### config.mk
export PLATFORM = asap7
export DESIGN_NAME = limbus_sysid_check
export DESIGN_NICKNAME = d
export VERILOG_FILES = /design/src/rtl/limbus_sysid_check.sv
export SDC_FILE = /design/constraint.sdc
export NUM_CORES = 1
export LEC_CHECK = 0
export ABC_AREA = 1
export ABC_CLOCK_PERIOD_IN_PS = 280
export BUFFER_PORTS_ARGS = -buffer_cell BUFx2_ASAP7_75t_R
export CAP_MARGIN = 15
export CORE_AREA = 1 1 15.5 15.7
export CORNER = BC
export CTS_CLUSTER_SIZE = 12
export DETAILED_ROUTE_END_ITERATION = 6
export DIE_AREA = 0 0 16.5 16.7
export GPL_ROUTABILITY_DRIVEN = 0
export HOLD_SLACK_MARGIN = 2.0
export PLACE_DENSITY_LB_ADDON = 0.08
export SLEW_MARGIN = 20
export SYNTH_ARGS = -nofsm -noshare
export SYNTH_HDL_FRONTEND = slang
export SYNTH_SLANG_ARGS = --single-unit
### constraint.sdc
# times in ps, capacitances in fF
create_clock -name clock -period 280 [get_ports clock]
set_input_delay 14 -clock clock [delete_from_list [all_inputs] [get_ports clock]]
set_output_delay 14 -clock clock [all_outputs]
set_load 5 [all_outputs]
### src/rtl/limbus_sysid_check.sv
// Limbus system-ID integrity checker.
// Reads ID and timestamp words over Avalon-MM, compares, retries, publishes status.
module limbus_sysid_check #(
   parameter logic [31:0] EXP_ID         = 32'd0,
   parameter logic [31:0] EXP_TS         = 32'd1383563533,
   parameter int          READ_LATENCY   = 0,
   parameter int          MAX_RETRY      = 3,
   parameter logic [23:0] RECHECK_CYCLES = 24'd0,
   parameter bit          AUTO_START     = 1'b1
) (
   input  logic        clock,
   input  logic        reset_n,
   input  logic        start,
   output logic        avm_address,
   output logic        avm_read,
   input  logic        avm_waitrequest,
   input  logic [31:0] avm_readdata,
   output logic        busy,
   output logic        done,
   output logic        valid,
   output logic        pass,
   output logic        id_mismatch,
   output logic        ts_mismatch,
   output logic [31:0] id_value,
   output logic [31:0] ts_value,
   output logic [3:0]  retry_cnt
);

   typedef enum logic [2:0] {
      IDLE,
      RD_ID,
      LAT_ID,
      RD_TS,
      LAT_TS,
      CHECK,
      HOLD
   } state_t;

   localparam logic [1:0] LAT_M1 =
      (READ_LATENCY > 0) ? 2'(READ_LATENCY - 1) : 2'd0;
   localparam logic [3:0] RETRY_MAX = 4'(MAX_RETRY);

   state_t      state;
   logic        auto_pend;
   logic [1:0]  lat_cnt;
   logic [23:0] hold_cnt;
   logic [31:0] id_cap;
   logic [31:0] ts_cap;
   logic        id_bad;
   logic        ts_bad;

   // Compare the shadow captures against the build-time words
   always_comb begin
      id_bad = (id_cap != EXP_ID);
      ts_bad = (ts_cap != EXP_TS);
   end

   // Read sequencer; published status only changes on a terminal check
   always_ff @(posedge clock or negedge reset_n) begin
      if (!reset_n) begin
         state       <= IDLE;
         auto_pend   <= AUTO_START;
         lat_cnt     <= 2'd0;
         hold_cnt    <= 24'd0;
         id_cap      <= 32'd0;
         ts_cap      <= 32'd0;
         avm_read    <= 1'b0;
         avm_address <= 1'b0;
         busy        <= 1'b0;
         done        <= 1'b0;
         valid       <= 1'b0;
         pass        <= 1'b0;
         id_mismatch <= 1'b0;
         ts_mismatch <= 1'b0;
         id_value    <= 32'd0;
         ts_value    <= 32'd0;
         retry_cnt   <= 4'd0;
      end else begin
         done <= 1'b0;
         unique case (state)
            IDLE: begin
               if (start || auto_pend) begin
                  auto_pend   <= 1'b0;
                  retry_cnt   <= 4'd0;
                  state       <= RD_ID;
                  avm_read    <= 1'b1;
                  avm_address <= 1'b0;
                  busy        <= 1'b1;
               end
            end
            RD_ID: begin
               if (!avm_waitrequest) begin
                  if (READ_LATENCY == 0) begin
                     id_cap      <= avm_readdata;
                     state       <= RD_TS;
                     avm_address <= 1'b1;
                  end else begin
                     lat_cnt  <= LAT_M1;
                     state    <= LAT_ID;
                     avm_read <= 1'b0;
                  end
               end
            end
            LAT_ID: begin
               if (lat_cnt == 2'd0) begin
                  id_cap      <= avm_readdata;
                  state       <= RD_TS;
                  avm_read    <= 1'b1;
                  avm_address <= 1'b1;
               end else begin
                  lat_cnt <= lat_cnt - 2'd1;
               end
            end
            RD_TS: begin
               if (!avm_waitrequest) begin
                  if (READ_LATENCY == 0) begin
                     ts_cap      <= avm_readdata;
                     state       <= CHECK;
                     avm_read    <= 1'b0;
                     avm_address <= 1'b0;
                  end else begin
                     lat_cnt  <= LAT_M1;
                     state    <= LAT_TS;
                     avm_read <= 1'b0;
                  end
               end
            end
            LAT_TS: begin
               if (lat_cnt == 2'd0) begin
                  ts_cap      <= avm_readdata;
                  state       <= CHECK;
                  avm_address <= 1'b0;
               end else begin
                  lat_cnt <= lat_cnt - 2'd1;
               end
            end
            CHECK: begin
               if ((id_bad || ts_bad) && (retry_cnt < RETRY_MAX)) begin
                  retry_cnt   <= retry_cnt + 4'd1;
                  state       <= RD_ID;
                  avm_read    <= 1'b1;
                  avm_address <= 1'b0;
               end else begin
                  pass        <= !(id_bad || ts_bad);
                  id_mismatch <= id_bad;
                  ts_mismatch <= ts_bad;
                  id_value    <= id_cap;
                  ts_value    <= ts_cap;
                  done        <= 1'b1;
                  valid       <= 1'b1;
                  busy        <= 1'b0;
                  hold_cnt    <= RECHECK_CYCLES;
                  state       <= HOLD;
               end
            end
            HOLD: begin
               if (start) begin
                  retry_cnt   <= 4'd0;
                  hold_cnt    <= 24'd0;
                  state       <= RD_ID;
                  avm_read    <= 1'b1;
                  avm_address <= 1'b0;
                  busy        <= 1'b1;
               end else if (RECHECK_CYCLES != 24'd0) begin
                  if (hold_cnt == 24'd0) begin
                     retry_cnt   <= 4'd0;
                     state       <= RD_ID;
                     avm_read    <= 1'b1;
                     avm_address <= 1'b0;
                     busy        <= 1'b1;
                  end else begin
                     hold_cnt <= hold_cnt - 24'd1;
                  end
               end
            end
            default: begin
               state    <= IDLE;
               avm_read <= 1'b0;
               busy     <= 1'b0;
            end
         endcase
      end
   end

endmodule

* Word-level counts from Yosys, hierarchy flattened
Cells that the tools add are included.
** Word-level totals
- Flip-flop bits (word level) :: 146
- Latch bits :: 0
- RAM bits :: 0
- Bits in read-only memories :: 0
- Input bits :: 36
- Output and inout bits :: 76
- Word-level logic and storage cells :: 94
- Memories kept :: 0
** Cells by class
- Add/subtract/negate cells :: 2
- Multipliers :: 0
- Div/mod/pow operators :: 0
- Magnitude comparators :: 1
- Equal/unequal tests :: 15
- Shift operators :: 0
- Multiplexer cells :: 32
- Bitwise gates (word level) :: 4
- Reductions and logical operators :: 24
** Operator list (count)
- one-hot mux 32 bit (2 select lines) :: 2
- 2-to-1 mux 32 bit :: 2
- != test 32 x 31 -> 1 bit (second input constant) :: 1
- nonzero test 32 bit :: 1
- 2-to-1 mux 3 bit :: 7
- one-hot mux 3 bit (7 select lines) :: 1
- != test 2 bit (second input constant) :: 8
- 2-to-1 mux 1 bit :: 13
- 2-to-1 mux 4 bit :: 3
- one-hot mux 4 bit (3 select lines) :: 1
- AND reduction 6 bit :: 2
- == test 3 bit (second input constant) :: 3
- AND reduction 4 bit :: 2
- AND reduction 8 bit :: 1
- one-hot mux 1 bit (7 select lines) :: 1
- nonzero test 7 bit :: 1
- == test 3 x 2 -> 1 bit (second input constant) :: 2
- one-hot mux 1 bit (6 select lines) :: 1
- AND reduction 2 bit :: 3
- AND reduction 3 bit :: 2
- adder 4 x 1 -> 4 bit (second input constant) :: 1
- less-than comparator 4 x 2 -> 1 bit (second input constant) :: 1
- inverter 1 bit :: 4
- one-hot mux 1 bit (4 select lines) :: 1
- other kinds (11) :: 14

* Depth between registers and ports, before layout
Gate-level depths: netlist (run 1).
- Depth after elaboration :: 5
- Mapped depth :: 12
- Mapped depth without buffers :: 11

* Worst setup path after synthesis (run 1)
Ideal clock, no wire load.
- Path type :: register -> register
- Start :: register ts_cap[20]
- End :: register id_mismatch
- Setup time :: 14.7 ps
- Data arrival time :: 203.2 ps
- Data required time :: 265.3 ps
- Setup slack :: 62.1 ps
- Stages on the path, launching flop included :: 12
- Buffers on the path :: 2
- Period minus slack after synthesis :: 217.9 ps
- Cell sequence :: DFFASRHQNx1 NOR2x2 INVx2 NOR2x1 NAND2x1 NOR2x1 NAND2x1 OAI21x1 NAND2x2 BUFx12f BUFx12f AO21x2
** Between the ends
- Longest elaborated chain between the ends :: 5
** Ends and longest elaborated chain
- start: declaration :: RTL line 48 : logic [31:0] ts_cap;
- start signal: assignment :: RTL line 117 : ts_cap <= avm_readdata;
- start signal: assignment :: RTL line 130 : ts_cap <= avm_readdata;
- != test 32 x 31 -> 1 bit :: RTL line 55 : ts_bad = (ts_cap != EXP_TS);
- logical OR 1 bit :: RTL line 138 : if ((id_bad || ts_bad) && (retry_cnt < RETRY_MAX)) begin
- logical AND 1 bit :: RTL line 138
- inverter 1 bit (no source line)
- AND reduction 2 bit (no source line)
- end signal: assignment :: RTL line 145 : id_mismatch <= id_bad;
- end: declaration :: RTL line 22 : output logic id_mismatch,
No other way between the ends.
A chain may end at the register's enable or synchronous reset.

* Worst setup path in the final report (run 1)
- Start :: register id_cap[6]
- End :: register ts_value[17]
** Between the ends
- Longest elaborated chain between the ends :: 5
** Ends and longest elaborated chain
- start: declaration :: RTL line 47 : logic [31:0] id_cap;
- start signal: assignment :: RTL line 94 : id_cap <= avm_readdata;
- start signal: assignment :: RTL line 106 : id_cap <= avm_readdata;
- nonzero test 32 bit :: RTL line 54 : id_bad = (id_cap != EXP_ID);
- logical OR 1 bit :: RTL line 138
- logical AND 1 bit :: RTL line 138
- inverter 1 bit (no source line)
- AND reduction 2 bit (no source line)
- end signal: assignment :: RTL line 148 : ts_value <= ts_cap;
- end: declaration :: RTL line 25 : output logic [31:0] ts_value,
No other way between the ends.

==> results of run 1 <==
-- metal layers --
layer  up-vias  share of wire  global-route usage
M5           2          0.031              0.0247
M7           -              0                   0
M3         378           0.49               0.176
M1        2790              -                   -
M2        3848           0.39               0.219
M4          77          0.089              0.0255
M6           0              0                   0
-- critical path: stages (launching register included) --
cell,delay [ps]
DFFASRHQNx1_ASAP7_75t_R,51
NAND2x1_ASAP7_75t_R,17
NOR2x1_ASAP7_75t_R,12
NAND2x1_ASAP7_75t_R,13
NOR2x1_ASAP7_75t_R,14
NAND2x1_ASAP7_75t_R,13
OAI21x1_ASAP7_75t_R,16
NAND2x2_ASAP7_75t_R,16
BUFx6f_ASAP7_75t_R,22
NOR2x1_ASAP7_75t_R,22
AO21x2_ASAP7_75t_R,22
-- power breakdown --
group / switching, mW / internal (mW) / leakage, nW
clock network: 0.344 / 0.389 / 4.35
logic: 0.850 / 0.814 / 46.1
registers: 0.307 / 1.07 / 16.1
total: 1.50 / 2.27 / 66.6
-- cell usage in the layout (no fill, tap or decap), types with 7 or more instances in the layout --
| master | synthesis | final |
|---|---|---|
| DFFASRHQNx1_ASAP7_75t_R | 146 | 146 |
| BUFx10_ASAP7_75t_R | 0 | 16 |
| NAND2x1_ASAP7_75t_R | 123 | 123 |
| INVx2_ASAP7_75t_R | 10 | 10 |
| AO21x1_ASAP7_75t_R | 18 | 18 |
| AO21x2_ASAP7_75t_R | 50 | 50 |
| BUFx3_ASAP7_75t_R | 2 | 7 |
| NOR2x1_ASAP7_75t_R | 108 | 108 |
| AND2x2_ASAP7_75t_R | 10 | 10 |
| TIEHIx1_ASAP7_75t_R | 1 | 146 |
| INVx1_ASAP7_75t_R | 95 | 95 |
| AND3x1_ASAP7_75t_R | 10 | 10 |
| OA21x2_ASAP7_75t_R | 67 | 67 |
| BUFx2_ASAP7_75t_R | 10 | 258 |
-- layout make-up --
cell class,instances,area share
sequential,146,0.413
multi-input combinational,414,0.292
timing repair buffer,268,0.149
tie,146,0.0477
inverter,105,0.0354
clock buffer,19,0.0270
tap,108,0.0235
clock inverter,13,0.0123
-- final timing paths --
path / cells after the start / endpoint
worst max-delay path: 10 / ts_value[17]$_DFFE_PN0P_
worst max register to register: 10 / ts_value[17]$_DFFE_PN0P_
min in group asynchronous: 6 / id_cap[6]$_DFFE_PN0P_
worst min-delay path: 5 / ts_cap[16]$_DFFE_PN0P_
max in group asynchronous: 6 / auto_pend$_DFFE_PN1P_
worst min register to register: 1 / valid$_DFFE_PN0P_
-- repair_timing --
item,CTS,global route
setup buffers,0,0
hold buffers,144,3
setup endpoints to repair,0,0
endpoints found under the hold margin,99,4
gates resized for setup,0,0
-- cells by family (layout without fill, tap and decap cells) --
logic type	after synthesis	after routing	synth area share
compound gates	148	148	0.146
xor+xnor	1	1	0.00155
buf+inv	136	405	0.0865
flops	146	146	0.535
other cells	1	146	0.000423
simple gates	265	265	0.230
-- sequential cells by signal (all words and copies together) (netlist names) --
name	count
id_mismatch	1
state	3
retry_cnt	4
valid	1
auto_pend	1
ts_value	32
ts_mismatch	1
id_cap	32
busy	1
ts_cap	32
lat_cnt	2
done	1
id_value	32
avm_read	1
avm_address	1
pass	1
-- metrics by stage --
step | instance area, sq um | utilization | hold WS, ps
2_1_floorplan | 110 | - | -11.8
3_3_place_gp | 118 | 0.559 | 24.6
3_5_place_dp | 118 | 0.559 | 23.0
4_1_cts | 134 | 0.633 | 2.01
5_1_grt | 134 | 0.634 | 2.21
6_report | 134 | 0.634 | 4.21
==> flow_summary.yaml, run 1 <==
synthesis:
  synth-seq-area-share: 0.535
  netlist_area_sq_um: 103
  syn-instance-count: 697
  synth.distinct_cells: 25
  postSynth.topFlopCell: "DFFASRHQNx1_ASAP7_75t_R"
  synthesis.yosys.warnings: 1
  post-synth-top-area-fraction: 0.535
  synth_area_per_cell_sq_um: 0.148
  post_synth_most_frequent_cells: "DFFASRHQNx1_ASAP7_75t_R (146), NAND2x1_ASAP7_75t_R (123), NOR2x1_ASAP7_75t_R (108), INVx1_ASAP7_75t_R (95), OA21x2_ASAP7_75t_R (67)"
  ys_ff_latch: 146
  yosysMostFrequentCell: "DFFASRHQNx1_ASAP7_75t_R"
  async_reset_ff_frac: 1.00
  ys_top_cells_by_area: "DFFASRHQNx1_ASAP7_75t_R (54%), NAND2x1_ASAP7_75t_R (10%), NOR2x1_ASAP7_75t_R (9.1%), OA21x2_ASAP7_75t_R (6.6%), AO21x2_ASAP7_75t_R (4.9%)"
  yosys.area.top_type: "DFFASRHQNx1_ASAP7_75t_R"
final_layout:
  area.growth.synth_to_final_pct: 29.5
  antennaDiodeCount: 0
  multi_input_gate_area_sq_um: 39.1
  layout-drive-gt1-share: 0.401
  seqCellArea_sq_um: 55.3
  final-instance-count-excl-fill: 1219
  fillCellCount: 1156
  nets: 1134
cts:
  cts_max_path_buffers: 2
  tritoncts: "built"
  clock_tree_root_driver_cell: "BUFx4_ASAP7_75t_R"
  htree_levels: 4
  insertion_delay_ps: 63
  cts.sink_count: 146
  tritoncts_buffer_count: 17
  path_clk_slew_ps: 14
grt:
  grt_max_degree: 59
  residual_overflow_from_global_routing: 0
  grt_pass1_vias: 6644
  grt_first_pass_wirelength_mm: 3.25
  grt_usage: 0.0902
die:
  floorplan.rows: 54
  die-height_microns: 16.7
  ioPinCount: 112
  placeableCoreArea_sq_um: 211
  fp.dieArea_sq_um: 276
  die_w_microns: 16.5
  start_util: 0.490
min_path:
  worst_hold_startpoint: "avm_readdata[16]"
  min_path_type: "input pin to flip-flop"
routing:
  wl_m4_microns: 176
  detailroute.via_count: 7095
  antenna_violating_nets_post_route: 0
  initialDrtViolationCount: 178
  via_per_instance_ratio: 5.82
  wl_per_cell_microns: 1.61
  wl_m2_microns: 769
  m3RoutedLength_microns: 961
  drt_wl_total_mm: 1.97
  firstDrtPassIters: 4
  drc: 0
sta:
  timing.final.hold_violations: 0
  number_of_failing_setup_endpoints_in_the_final_timing_report: 0
  period_needed_ps: 267
  tightestPinTransition_ps: 136
  slew_headroom: 0.576
  rsz0062_at_grt: "false"
  skew_final_ps: 4.47
  final.period_utilization: 0.952
  maximum_operating_frequency_mhz: 3750
  finalWorstSetupSlack_ps: 13.4
  timing_max_transition_violations_final: 0
  setup-tns-final_ps: 0
power:
  power-per-cell-area_mw_per_mm2: 28200
  power.total_mw: 3.77
  ir_worst_vdd_v: 0.0109
  power_leakage_nw: 66.6
setup_path:
  worst_setup_path_startpoint: "id_cap[6]$_DFFE_PN0P_"
  worstSetupStartpointType: "flip-flop"
  timing.reg2reg.setup_slack_ps: 13
  reg2reg_from: "id_cap[6]$_DFFE_PN0P_"
  timing.critical_path.arrival_ps: 324
  critical_path.endpoint_type: "flip-flop"
  crit_fanout: 51
  critical_path_class: "flip-flop to flip-flop"
  worst_ep_required_time_ps: 337
placed_design:
  count_of_placed_standard_cells_including_taps: 1040
  detailedPlacementHpwl_mm: 1.36
  dpl_worst_slack_ps: 40.1
  port_buffers: 111
job:
  drv_cap: 0
status:
  run_status: "finished, final reports clean"
Power figures use the tool's default switching activity.
==> inputs of run 2 (changes only) <==
Settings changed: CTS_BUF_LIST set to BUFx16f_ASAP7_75t_R.
==> run 2 against run 1 <==
Fmax decreased by 0.47%; register-to-register slack about the same; clock skew increased by 1.8 ps; cell count decreased by 6.3%; design area decreased by 2.7%; non-clock buffer count decreased by 77; global-route usage decreased by 0.19 points; first-iteration DRC count increased by 8.4%; largest power group unchanged.
==> flow_summary.yaml, run 2 (synthesized netlist as in run 1, its figures left out) <==
placed_design:
  port_buffers: 111
  detailedPlacementHpwl_mm: 1.36
  dpl_worst_slack_ps: 40.1
setup_path:
  timing.critical_path.arrival_ps: 310
  crit_fanout: 51
  worst_setup_path_startpoint: "ts_cap[5]$_DFFE_PN0P_"
  critical_path_class: "flip-flop to flip-flop"
  crit_chain: "NAND2x1, NOR2x1, NAND2x1, NOR2x1, NAND2x1, OAI21x1, NAND2x2, BUFx6f, NOR2x1, AO21x2"
  worst_ep_required_time_ps: 322
  delay_contributed_by_the_slowest_stage_of_the_critical_path_ps: 51
  reg2reg_from: "ts_cap[5]$_DFFE_PN0P_"
  worstSetupStartpointType: "flip-flop"
  critical_path.endpoint_type: "flip-flop"
  worst_path_max_delay_cell: "DFFASRHQNx1_ASAP7_75t_R"
final_layout:
  commonest_cells_after_routing_fill_and_taps_aside: "BUFx2_ASAP7_75t_R (180), DFFASRHQNx1_ASAP7_75t_R (146), TIEHIx1_ASAP7_75t_R (146), NAND2x1_ASAP7_75t_R (123), NOR2x1_ASAP7_75t_R (108)"
  nets: 1057
  area.growth.synth_to_final_pct: 26.0
  mostFrequentLayoutCell: "BUFx2_ASAP7_75t_R"
  layout-drive-gt1-share: 0.356
  fillCellCount: 1162
  antennaDiodeCount: 0
  fin_util: 0.617
cts:
  tritoncts_buffer_count: 17
  clock_tree_root_driver_cell: "BUFx16f_ASAP7_75t_R"
  path_clk_slew_ps: 11
  cts_max_path_buffers: 2
  htree_levels: 4
  tritoncts: "built"
  insertion_delay_ps: 48
  cts.sink_count: 146
  post_cts.repair.setup_buffers: 0
routing:
  drc: 0
  drt_wl_total_mm: 1.92
  via_per_instance_ratio: 5.97
  antenna_violating_nets_post_route: 0
  wl_per_cell_microns: 1.68
  initialDrtViolationCount: 193
  detailroute.via_count: 6819
  firstDrtPassIters: 3
power:
  power-per-cell-area_mw_per_mm2: 29600
  power_leakage_nw: 65.2
  ir_worst_vdd_v: 0.0105
sta:
  finalWorstSetupSlack_ps: 12.1
  setup-tns-final_ps: 0
  maximum_operating_frequency_mhz: 3730
  rsz0062_at_grt: "false"
  skew_final_ps: 6.27
  slew_headroom: 0.553
  tightestPinTransition_ps: 143
  period_needed_ps: 268
  hold-worst-slack_ps: 5.96
  timing_max_transition_violations_final: 0
  number_of_failing_setup_endpoints_in_the_final_timing_report: 0
  timing.final.hold_violations: 0
  final.period_utilization: 0.957
grt:
  grt_max_degree: 59
  grt_usage: 0.0883
  grt_pass1_vias: 6351
  residual_overflow_from_global_routing: 0
  grt_first_pass_wirelength_mm: 3.16
job:
  drv_cap: 0
min_path:
  worst_hold_startpoint: "avm_readdata[18]"
  min_path_type: "input pin to flip-flop"
die:
  placeableCoreArea_sq_um: 211
  start_util: 0.490
  fp.dieArea_sq_um: 276
  die_w_microns: 16.5
  floorplan.rows: 54
  ioPinCount: 112
  die-height_microns: 16.7
status:
  run_status: "finished, final reports clean"
-- run 2: cell count changes in the layout (fill, tap and decap cells not counted), sizes merged --
cell / delta
BUF: -79
INV: +2
-- run 2: layout make-up --
| type | instances | area [sq um] | area share |
|---|---|---|---|
| inverter | 105 | 4.74 | 0.0364 |
| clock inverter | 15 | 1.75 | 0.0134 |
| tap | 108 | 3.15 | 0.0242 |
| sequential | 146 | 55.3 | 0.425 |
| multi-input combinational | 414 | 39.1 | 0.300 |
| timing repair buffer | 191 | 14.3 | 0.110 |
| clock buffer | 17 | 5.45 | 0.0419 |
| tie | 146 | 6.39 | 0.0490 |
-- run 2: worst max-delay path: cells and delay by family (launching register included) --
family	cells	cell delay, ps
buf+inv	1	22
compound gates	2	39
simple gates	7	108
flops	1	51
-- run 2: routing by layer --
layer	track usage	share of wire	vias to the layer above	wire (microns)
M7	0	0	-	0
M6	0	0	0	0
M5	0.0256	0.032	0	61
M4	0.0245	0.080	77	154
M3	0.169	0.48	327	919
M2	0.217	0.41	3779	779
M1	-	-	2636	-
-- run 2: what timing repair did --
| action | in CTS | in global routing |
|---|---|---|
| resized for setup | 0 | 0 |
| hold buffers | 70 | 0 |
| endpoints found under the setup margin | 0 | 0 |
| hold endpoints to repair | 99 | 0 |
-- run 2: worst paths after layout --
check,endpoint,slack [ps],cells after the start
max in group asynchronous,avm_address$_DFFE_PN0P_,208,5
min reg2reg,valid$_DFFE_PN0P_,38,1
max reg2reg,ts_value[17]$_DFFE_PN0P_,12,10
min in group asynchronous,auto_pend$_DFFE_PN1P_,19,5
min,id_cap[18]$_DFFE_PN0P_,6,4
max,ts_value[17]$_DFFE_PN0P_,12,10
-- run 2: stage by stage --
| step | cell area (sq um) | cells | power, mW |
|---|---|---|---|
| finish | 130 | 1142 | 3.85 |
| global route | 130 | 1142 | 3.98 |
| CTS | 130 | 1142 | 3.87 |
| detailed placement | 118 | 1040 | 2.87 |
| global placement | 118 | 1040 | 2.85 |
| floorplan | 110 | 842 | 2.67 |
-- run 2: power breakdown --
| part | internal (mW) | switching (mW) | total, mW |
|---|---|---|---|
| Clock | 0.586 | 0.390 | 0.977 |
| Sequential | 1.07 | 0.307 | 1.38 |
| Combinational | 0.689 | 0.810 | 1.50 |
| Total | 2.35 | 1.51 | 3.85 |
